File: config.mk
export PLATFORM = asap7
export DESIGN_NAME = alu_mul8_seq
export DESIGN_NICKNAME = d
export VERILOG_FILES = /design/src/rtl/alu_mul8_seq.sv
export SDC_FILE = /design/constraint.sdc
export NUM_CORES = 1
export LEC_CHECK = 0
export BUFFER_PORTS_ARGS = -buffer_cell BUFx2_ASAP7_75t_R
export CAP_MARGIN = 20
export CORE_MARGIN = 2
export CORE_UTILIZATION = 58
export CORNER = BC
export DETAILED_ROUTE_END_ITERATION = 10
export PLACE_DENSITY = 0.85
export SLEW_MARGIN = 30
export SYNTH_ARGS = -nofsm -noshare
export SYNTH_HDL_FRONTEND = slang
export SYNTH_SLANG_ARGS = --single-unit
File: constraint.sdc
# times in ps, capacitances in fF
create_clock -name clk -period 260 [get_ports clk]
set_input_delay 52 -clock clk [delete_from_list [all_inputs] [get_ports clk]]
set_output_delay 52 -clock clk [all_outputs]
set_load 1 [all_outputs]
File: src/rtl/alu_mul8_seq.sv
// alu_mul8_seq: sequential 8x8 unsigned shift-add multiplier.
// One shift-add step is done per clock. A result is ready 8 cycles after start is accepted.
// Ports:
//   clk      - rising-edge clock
//   rst_n    - asynchronous active-low reset
//   start    - multiply request; accepted only in IDLE
//   a, b     - unsigned operands; sampled on the accepting edge only
//   busy     - high while a multiply is in RUN or DONE
//   done     - one-cycle pulse when product is valid
//   product  - 16-bit result; held until the next result is written
//   overflow - product[15:8] is nonzero; held with product
module alu_mul8_seq (
  input  logic        clk,
  input  logic        rst_n,
  input  logic        start,
  input  logic [7:0]  a,
  input  logic [7:0]  b,
  output logic        busy,
  output logic        done,
  output logic [15:0] product,
  output logic        overflow
);

  localparam int unsigned W  = 8;
  localparam int unsigned SW = 3;

  localparam logic [1:0] IDLE = 2'd0;
  localparam logic [1:0] RUN  = 2'd1;
  localparam logic [1:0] DONE = 2'd2;

  logic [1:0]    state, state_n;
  logic [W-1:0]  mcand, mcand_n;
  logic [W-1:0]  hi, hi_n;
  logic [W-1:0]  lo, lo_n;
  logic [SW-1:0] step, step_n;
  logic [2*W-1:0] product_n;
  logic          overflow_n;
  logic          busy_n;
  logic          done_n;
  logic [W:0]    sum;

  // Conditional add. The carry-out is kept as bit W, so no partial sum can wrap.
  always_comb begin
    if (lo[0]) begin
      sum = {1'b0, hi} + {1'b0, mcand};
    end else begin
      sum = {1'b0, hi};
    end
  end

  // Next-state and next-output logic
  always_comb begin
    state_n    = state;
    mcand_n    = mcand;
    hi_n       = hi;
    lo_n       = lo;
    step_n     = step;
    product_n  = product;
    overflow_n = overflow;
    busy_n     = busy;
    done_n     = 1'b0;

    case (state)
      IDLE: begin
        if (start) begin
          mcand_n = a;
          lo_n    = b;
          hi_n    = '0;
          step_n  = '0;
          busy_n  = 1'b1;
          state_n = RUN;
        end
      end

      RUN: begin
        // Shift {carry, sum, lo} right by one. The multiplier bits leave through lo[0].
        hi_n   = sum[W:1];
        lo_n   = {sum[0], lo[W-1:1]};
        step_n = step + SW'(1);
        // The counter wraps on the 8th step. The registered result is written on the same edge.
        if (step == SW'(W - 1)) begin
          product_n  = {sum, lo[W-1:1]};
          overflow_n = |sum[W:1];
          done_n     = 1'b1;
          state_n    = DONE;
        end
      end

      DONE: begin
        busy_n  = 1'b0;
        state_n = IDLE;
      end

      default: begin
        busy_n  = 1'b0;
        state_n = IDLE;
      end
    endcase
  end

  // State and registered outputs
  always_ff @(posedge clk or negedge rst_n) begin
    if (!rst_n) begin
      state    <= IDLE;
      mcand    <= '0;
      hi       <= '0;
      lo       <= '0;
      step     <= '0;
      product  <= '0;
      overflow <= 1'b0;
      busy     <= 1'b0;
      done     <= 1'b0;
    end else begin
      state    <= state_n;
      mcand    <= mcand_n;
      hi       <= hi_n;
      lo       <= lo_n;
      step     <= step_n;
      product  <= product_n;
      overflow <= overflow_n;
      busy     <= busy_n;
      done     <= done_n;
    end
  end

endmodule

==> impl_results.md, run 1 <==
* Clk network pwr share at 0.078
* Post-CTS Hold Fix Bufs at 0
* Initial drt markers at 96
* Largest net degree at the start of global routing at 49
* R2R depth at 9
* P per Cell Area at about 38,000 nW/um2
* Sw power at roughly 680 uW
* Critical-path maximum fanout at 3
* WL/cell at around 1.7 um
* Worst hold path depth at 2
* CTS tree: built
* CP top delay family: flip-flops
* R2R Path End: hi[5]
* Setup-failing EPs final at 0
* Hold Startpoint: a[2]
* Total Power at 1720 uW
* Outcome: complete, no violations
* Fillers at between 300 and 400
* Via count at 2,610
* # IOs at 38
* Hold Vio Cnt, Final at 0
* Ys flop type: DFFASRHQNx1
* Crit path largest cell delay at 50 ps
* DIE AREA at between 100 and 150 um2
* Async SR Flop Fraction at 1.00
* Routed Antenna Nets at 0
* Buf+Inv Stages, Crit Path at 0
* TritonRoute pass-1 iters at 4
* Global-route wire length before repair at about 1200 um
* H-tree depth at 2
* R2r startpoint: mcand[0]
* Register cell area after layout at about 18 um2
* Clk pin slew, worst setup/hold paths at ~35 ps
* # port buffers at 37
* CP max-delay cell: DFFASRHQNx1
* Sw Share at 0.398
* Remaining global-route overflow at 0
* Chip width at 12.2 um
* TNS Setup at 0 ps
* Post-Synthesis Cells at around 260
* Max cap viols at 0
* Worst-Margin Slew at 152 ps
* Worst-path cell chain: NOR2x1 -> FAx1 -> MAJx2 -> OA221x2 -> OR2x2 -> XOR2x2 -> AND2x2 -> XNOR2x2 -> AO32x1
* Crit path time final at approximately 250 ps
* Die H at between 10 and 15 um
* Final period util at 0.963
* Achievable Freq at ~4 GHz
* Slew Viols, Final at 0
* Core footprint at between 60 and 70 um2
* DRC Markers at 0
* FF+latch count, synth at 48
* Library cells used by synthesis at 36
* Root Driver: BUFx2
* Dpl hpwl at approximately 520 um
* DR vias/cell at ~6.4
* FF-to-FF setup slack at between 9 and 10 ps
* Initial Util at 0.609
* CP Class: flop to flop
* Number of global-route vias before repair at roughly 2,400
* CP endpoint kind: flop
* Clock Skew at about 5.0 ps
* Seq/Total Area, Yosys at 0.471
* Routability cong. at ~0.55
* Buffer depth of the longest clock path at 2
* # clock sinks at 48
* Worst Setup Start Kind: flop
* Unrepaired setup endpoints after global routing: no
* Hold WC Path Type: input port to flop
* P_int at approximately 1000 uW
* Post-Synthesis Cell Area at roughly 39 um2
* Multi-input logic area at 17.3 um2
* Critical path arrival at roughly 280 ps
* Resized Gates After CTS at 0
* Reg power frac at 0.350
* P_leak at roughly 0.022 uW
* Hold Path End: mcand[2]
* Syn. warnings at 1
* ANT cells at 0
* Final WL at between 600 and 700 um
* Syn_area_per_cell at ~0.15 um2
* Number of core rows at 29
* Worst Setup SP: mcand[0]
* Slew headroom at 0.524
* Final-stage net count at about 370
* Total Routing Usage GR at 0.0587
* Latest clock arrival within the worst-skew pair at approximately 43 ps
* Maximum vdd drop at between 0.007 and 0.008 V
* Syn-to-layout area delta at 18.5%
* CP Data Required Time at around 290 ps
* Combinational share of power at 0.573
* Layout cell share with drive strength beyond 1 at 0.340
* Most frequent cells in the layout: DFFASRHQNx1 (48), TIEHIx1 (48), BUFx2 (42), INVx1 (37), AO21x1 (24)
* Cts bufs inserted at 5
## how the worst max path moves through the flow
stage | endpoint | slack, ps | depth (start not counted)
5_1_grt | overflow | 2 | 9
2_1_floorplan | overflow | 13 | 9
3_5_place_dp | overflow | 6 | 9
3_3_place_gp | overflow | 12 | 9
6_report | hi[5] | 10 | 9
4_1_cts | overflow | 7 | 9
## cells by family after synthesis
group	count (synthesis)	synth area share
buffers and inverters	53	0.0797
AND/OR/NAND/NOR	71	0.168
flip-flops	48	0.471
adder cells (fa/ha/maj)	7	0.0257
other	1	0.00113
XOR/XNOR	11	0.0472
AO/OA/AOI/OAI	71	0.207
## Yosys cell counts (2+ instances only)
cell type / number / area share
NOR3x1: 2 / 0.0083
INVx1: 37 / 0.042
DFFASRHQNx1: 48 / 0.47
AND2x2: 15 / 0.034
OA21x2: 14 / 0.037
BUFx3: 2 / 0.0045
AO32x1: 7 / 0.021
XOR2x2: 2 / 0.0083
OR2x2: 3 / 0.0068
OAI21x1: 5 / 0.015
MAJx2: 6 / 0.020
BUFx2: 10 / 0.019
AOI21x1: 5 / 0.015
OR4x1: 4 / 0.011
NAND2x1: 17 / 0.039
AND3x1: 7 / 0.016
XNOR2x1: 4 / 0.018
AO211x2: 2 / 0.012
BUFx6f: 3 / 0.011
NOR2x1: 15 / 0.034
OR3x1: 5 / 0.011
OA22x2: 2 / 0.0076
OA211x2: 7 / 0.021
XNOR2x2: 5 / 0.021
AO21x1: 24 / 0.054
## registers in the layout, summed over array words and instances (netlist names)
signal    count
product      16
lo            8
hi            8
step          3
done          1
state         2
busy          1
overflow      1
mcand         8
## worst reg2reg max path: cells and delay by family, from the launching register on
kind | cells | stage delay, ps
adder cells (fa/ha/maj) | 2 | 49
AO/OA/AOI/OAI | 2 | 42
flip-flops | 1 | 50
AND/OR/NAND/NOR | 3 | 47
XOR/XNOR | 2 | 48
## layer usage
layer / part of all wire / global-route usage / vias to the layer above / wire (um)
M7: 0 / 0 / - / 0
M6: 0 / 0 / 0 / 0
M5: 0.049 / 0.0227 / 0 / 34
M4: 0.11 / 0.0198 / 23 / 73
M3: 0.46 / 0.107 / 166 / 320
M2: 0.38 / 0.139 / 1429 / 265
M1: - / - / 992 / -
## final cells by class
| class | instances | share of cell area |
|---|---|---|
| clock buffer | 5 | 0.00797 |
| clock inverter | 3 | 0.0102 |
| inverter | 37 | 0.0354 |
| multi-input combinational | 160 | 0.378 |
| sequential | 48 | 0.398 |
| tap | 58 | 0.0370 |
| tie | 48 | 0.0459 |
| timing repair buffer | 52 | 0.0877 |
## timing repair
action / CTS / global route
setup endpoints to repair: 1 / 2
pin swaps: 0 / 1
setup buffers: 1 / 0
## through the flow
| stage | hold slack [ps] | std cells | setup slack, ps | utilization | instance area, um2 |
|---|---|---|---|---|---|
| final | 16.8 | 411 | 9.58 | 0.721 | 45.7 |
| after global routing | 13.8 | 411 | 1.54 | 0.721 | 45.7 |
| after CTS | 17.1 | 411 | 7.39 | 0.721 | 45.7 |
| after detailed placement | 43.9 | 402 | 5.89 | 0.706 | 44.8 |
| after global placement | 43.4 | 402 | 12.1 | 0.706 | 44.8 |
| after floorplan | 35.1 | 309 | 13.4 | - | 40.6 |
## power by group through the flow
| stage | registers [uW] | logic (uW) | clock network (uW) |
|---|---|---|---|
| 3_3_place_gp | 606 | 959 | 0 |
| 6_report | 600 | 983 | 133 |
| 4_1_cts | 598 | 984 | 133 |
| 3_5_place_dp | 608 | 974 | 0 |
| 5_1_grt | 609 | 1030 | 142 |
| 2_1_floorplan | 578 | 858 | 0 |
Note: power is estimated with default switching activity, not from simulation.
==> run 2, diff against run 1 <==
--- a/config.mk
+++ b/config.mk
@@ -12,6 +12,7 @@
 export CORNER = BC
 export DETAILED_ROUTE_END_ITERATION = 10
 export PLACE_DENSITY = 0.85
+export REMOVE_ABC_BUFFERS = 1
 export SLEW_MARGIN = 30
 export SYNTH_ARGS = -nofsm -noshare
 export SYNTH_HDL_FRONTEND = slang
==> impl_results.md, run 2 (synthesis results as in run 1) <==
* Worst-Margin Slew at around 160 ps
* WL/cell at ~1.7 um
* Max cap viols at 0
* Register cell area after layout at around 18 um2
* Dpl hpwl at around 520 um
* Syn-to-layout area delta at 18.1%
* # port buffers at 37
* Root Driver: BUFx2
* Total Routing Usage GR at 0.0585
* Pre-CTS setup slack at 7.11 ps
* P_leak at around 0.022 uW
* Worst Setup Start Kind: flop
* Unrepaired setup endpoints after global routing: no
* Critical path arrival at roughly 280 ps
* Core footprint at 63.4 um2
* P per Cell Area at ~38,000 nW/um2
* Most Crowded Layer GR: M2
* Largest register by flop count: product
* Final-stage net count at between 300 and 400
* Final WL at around 700 um
* Worst hold path depth at 2
* CP max-delay cell: DFFASRHQNx1
* Clk pin slew, worst setup/hold paths at roughly 32 ps
* Fillers at around 350
* Number of global-route vias before repair at between 2,000 and 2,500
* Grt M4 use at 0.0192
* Chip width at about 12 um
* DIE AREA at about 150 um2
* DRC Markers at 0
* Cts bufs inserted at 5
* DR vias/cell at between 6 and 7
* M2 Use GR at 0.134
* Largest net degree at the start of global routing at 49
* Setup-failing EPs final at 0
* Hold WC Path Type: input port to flop
* Most frequent cells in the layout: DFFASRHQNx1 (48), TIEHIx1 (48), BUFx2 (43), INVx1 (36), AO21x1 (24)
* ANT cells at 0
* Max reg flops at 16
* Worst-path cell chain: INVx2 -> FAx1 -> MAJx2 -> OA221x2 -> OR2x2 -> XOR2x2 -> AND2x2 -> XNOR2x2 -> OA31x2
* Routed Antenna Nets at 0
* Final worst slack at 9.22 ps
* Routability cong. at between 0.5 and 0.6
* Achievable Freq at ~4.0 GHz
* CP Data Required Time at roughly 290 ps
* CP Class: flop to flop
* Die H at roughly 12 um
* Buffer depth of the longest clock path at 2
* Number of core rows at 29
* Crit path largest cell delay at between 50 and 60 ps
* Via count at about 2,700
* Outcome: complete, no violations
* Slew headroom at 0.495
* Global-route wire length before repair at between 1000 and 1500 um
* Crit path time final at roughly 250 ps
* R2R depth at 9
* Slew Viols, Final at 0
* CTS tree: built
* Clock Skew at roughly 4.1 ps
* Final period util at 0.965
* Multi-input logic area at roughly 17 um2
* H-tree depth at 2
* Remaining global-route overflow at 0
* Initial Util at 0.609
* Hold Vio Cnt, Final at 0
* Total Power at roughly 1700 uW
* TritonRoute pass-1 iters at 4
* Critical-path maximum fanout at 3
* Initial drt markers at ~110
* Layout cell share with drive strength beyond 1 at 0.341
* Latest clock arrival within the worst-skew pair at 41 ps
* # IOs at 38
* Maximum vdd drop at 0.00754 V
* # clock sinks at between 40 and 50
* M3 GRT Util at 0.114
* CP endpoint kind: flop
==> run 2: timing repair <==
action,4_1_cts,5_1_grt
hold buffers,0,0
endpoints found under the setup margin,0,3
resized for setup,0,1
setup buffers,0,1
==> run 2: per-layer routing <==
metal	vias up	routed length, um	share of wire
M4	26	70	0.10
M1	992	-	-
M6	0	0	0
M7	-	0	0
M3	178	333	0.48
M2	1470	266	0.38
M5	0	27	0.039
==> run 2: worst max-delay path, delay by kind of cell (launching register included) <==
kind,cells,cell delay [ps]
AOI/OAI and AO/OA,2,43
xor gates and xnor gates,2,47
adders and majority gates,2,47
buffers and inverters,1,12
DFF,1,54
and+or+nand+nor,2,34
==> run 2: per-stage QoR <==
step,instances,instance area [um2],utilization,setup TNS (ps),hold slack (ps)
floorplan,293,39.2,-,-628,35.1
global placement,401,44.8,0.706,0,42.5
detailed placement,401,44.8,0.706,0,42.8
CTS,409,45.5,0.717,0,18.1
global route,410,45.6,0.719,0,16.4
finish,410,45.6,0.719,0,18.8
==> run 2: worst paths after layout <==
check | from | to | slack [ps]
min in group asynchronous | rst_n | hi[5] | 35
max | hi[1] | overflow | 9
max in group asynchronous | rst_n | product[1] | 188
max reg2reg | hi[1] | overflow | 9
min reg2reg | lo[1] | lo[1] | 43
min | a[5] | mcand[5] | 19
==> run 2: power breakdown <==
group,total (uW),internal [uW],leakage (uW),switching [uW]
clock,141,51.1,0.000478,90.1
combinational,980,532,0.0158,448
sequential,599,464,0.00551,135
==> run 2: cell type report <==
| type | instances | area share |
|---|---|---|
| tap | 58 | 0.0371 |
| clock inverter | 1 | 0.00192 |
| tie | 48 | 0.0461 |
| sequential | 48 | 0.399 |
| clock buffer | 7 | 0.0134 |
| inverter | 37 | 0.0358 |
| multi-input combinational | 160 | 0.379 |
| timing repair buffer | 51 | 0.0873 |
==> run 3, diff against run 2 <==
--- a/config.mk
+++ b/config.mk
@@ -8,10 +8,10 @@
 export BUFFER_PORTS_ARGS = -buffer_cell BUFx2_ASAP7_75t_R
 export CAP_MARGIN = 20
 export CORE_MARGIN = 2
-export CORE_UTILIZATION = 58
+export CORE_UTILIZATION = 39
 export CORNER = BC
 export DETAILED_ROUTE_END_ITERATION = 10
-export PLACE_DENSITY = 0.85
+export PLACE_DENSITY = 0.63
 export REMOVE_ABC_BUFFERS = 1
 export SLEW_MARGIN = 30
 export SYNTH_ARGS = -nofsm -noshare
==> impl_results.md, run 3 (synthesis results as in run 1) <==
* Latest clock arrival within the worst-skew pair at 42 ps
* Initial Util at 0.402
* Maximum vdd drop at 0.00796 V
* Critical-path maximum fanout at 3
* Final-stage net count at between 300 and 400
* Hold_ws at between 15 and 20 ps
* Dpl hpwl at approximately 520 um
* Total Routing Usage GR at 0.0451
* P_leak at 0.0219 uW
* TritonRoute pass-1 iters at 4
* Resized Gates After CTS at 0
* Post-CTS Hold Fix Bufs at 0
* # clock sinks at 48
* Number of core rows at 36
* Buf+Inv Stages, Crit Path at 1
* CP Data Required Time at about 290 ps
* Via count at about 2,600
* DR vias/cell at between 6 and 7
* Slew headroom at 0.479
* Unrepaired setup endpoints after global routing: no
* Clock Skew at between 4 and 5 ps
* Sw power at around 670 uW
* Total Power at 1720 uW
* Pre-CTS setup slack at approximately 16 ps
* Final period util at 0.959
* Final worst slack at about 11 ps
* Largest net degree at the start of global routing at 49
* CP Class: flop to flop
* Remaining global-route overflow at 0
* Largest register by flop count: product
* Cts bufs inserted at 5
* Layout cell share with drive strength beyond 1 at 0.342
* CP top delay family: adder cells
* Worst Setup Start Kind: flop
* Hold WC Path Type: input port to flop
* Global-route wire length before repair at 1150 um
* Buffer depth of the longest clock path at 2
* ANT cells at 0
* Post-CTS setup buffer count at 0
* CTS tree: built
* Initial drt markers at 100
* Critical path arrival at around 280 ps
* # port buffers at 37
* Syn-to-layout area delta at 19.5%
* CP endpoint kind: flop
* Max reg flops at 16
* Setup-failing EPs final at 0
* Sw Share at 0.389
* Worst-path cell chain: INVx1 -> FAx1 -> MAJx2 -> OA221x2 -> OR2x2 -> XOR2x2 -> AND2x2 -> XNOR2x2 -> OA31x2
* Achievable Freq at between 4 and 5 GHz
* Utilization after layout at 0.480
* Fillers at between 500 and 600
* P_int at about 1000 uW
* Final WL at 698 um
* Non-filler cells, final at about 430
* Slew Viols, Final at 0
* Chip width at 13.9 um
* H-tree depth at 2
* Combinational share of power at 0.573
* Crit path time final at around 250 ps
* Core footprint at between 90 and 100 um2
* WL/cell at about 1.6 um
* Hold Vio Cnt, Final at 0
* P per Cell Area at approximately 37,000 nW/um2
* Most frequent cells in the layout: DFFASRHQNx1 (48), TIEHIx1 (48), BUFx2 (42), INVx1 (37), AO21x1 (24)
* Root Driver: BUFx2
* Worst-Margin Slew at ~170 ps
* Routability cong. at 0.562
* Routed Antenna Nets at 0
* Clk network pwr share at 0.084
* Number of global-route vias before repair at roughly 2,400
* DRC Markers at 0
* Max cap viols at 0
* # IOs at 38
* Crit path largest cell delay at approximately 48 ps
* Outcome: complete, no violations
* Reg power frac at 0.343
* CP max-delay cell: DFFASRHQNx1
* Clk pin slew, worst setup/hold paths at 32 ps
* Die H at between 10 and 15 um
* Cells after DPL at ~420
* DIE AREA at between 150 and 200 um2
## run 3: cell count changes in the layout (fill, tap and decap cells not counted), sizes merged
cell  before  now
INV       38   39
BUF       58   59
## run 3: power by group through the flow
stage	Sequential [uW]	Clock (uW)	Combinational [uW]
global route	600	156	1040
floorplan	622	0	761
CTS	590	149	993
detailed placement	599	0	990
finish	589	145	985
global placement	598	0	984
## run 3: worst paths after layout
| check | endpoint | cells after the start | startpoint | slack, ps |
|---|---|---|---|---|
| worst min register to register | lo[1] | 1 | lo[1] | 44 |
| worst min-delay path | mcand[2] | 2 | a[2] | 18 |
| worst max register to register | overflow | 9 | hi[1] | 11 |
| max in group asynchronous | step[0] | 1 | rst_n | 189 |
| min in group asynchronous | product[11] | 1 | rst_n | 34 |
| worst max-delay path | overflow | 9 | hi[1] | 11 |
## run 3: metal layers
layer / vias up / routed length (um) / part of all wire / track usage
M3: 115 / 326 / 0.47 / 0.0846
M1: 995 / - / - / -
M7: - / 0 / 0 / 0
M4: 29 / 45 / 0.064 / 0.0115
M5: 0 / 36 / 0.052 / 0.0199
M2: 1459 / 289 / 0.41 / 0.105
M6: 0 / 0 / 0 / 0
## run 3: through the flow
step	instance area [um2]	setup TNS (ps)
global route	46.1	0
finish	46.1	0
detailed placement	45.4	0
floorplan	39.2	-628
CTS	46.1	0
global placement	45.4	0
## run 3: cell type report
class / count / area [um2] / share of cell area
Inverter: 37 / 1.62 / 0.0351
Tap cell: 72 / 2.10 / 0.0455
Multi-Input combinational cell: 160 / 17.3 / 0.375
Clock inverter: 2 / 0.175 / 0.00380
Timing Repair Buffer: 53 / 4.10 / 0.0889
Tie cell: 48 / 2.10 / 0.0455
Clock buffer: 6 / 0.539 / 0.0117
Sequential cell: 48 / 18.2 / 0.395
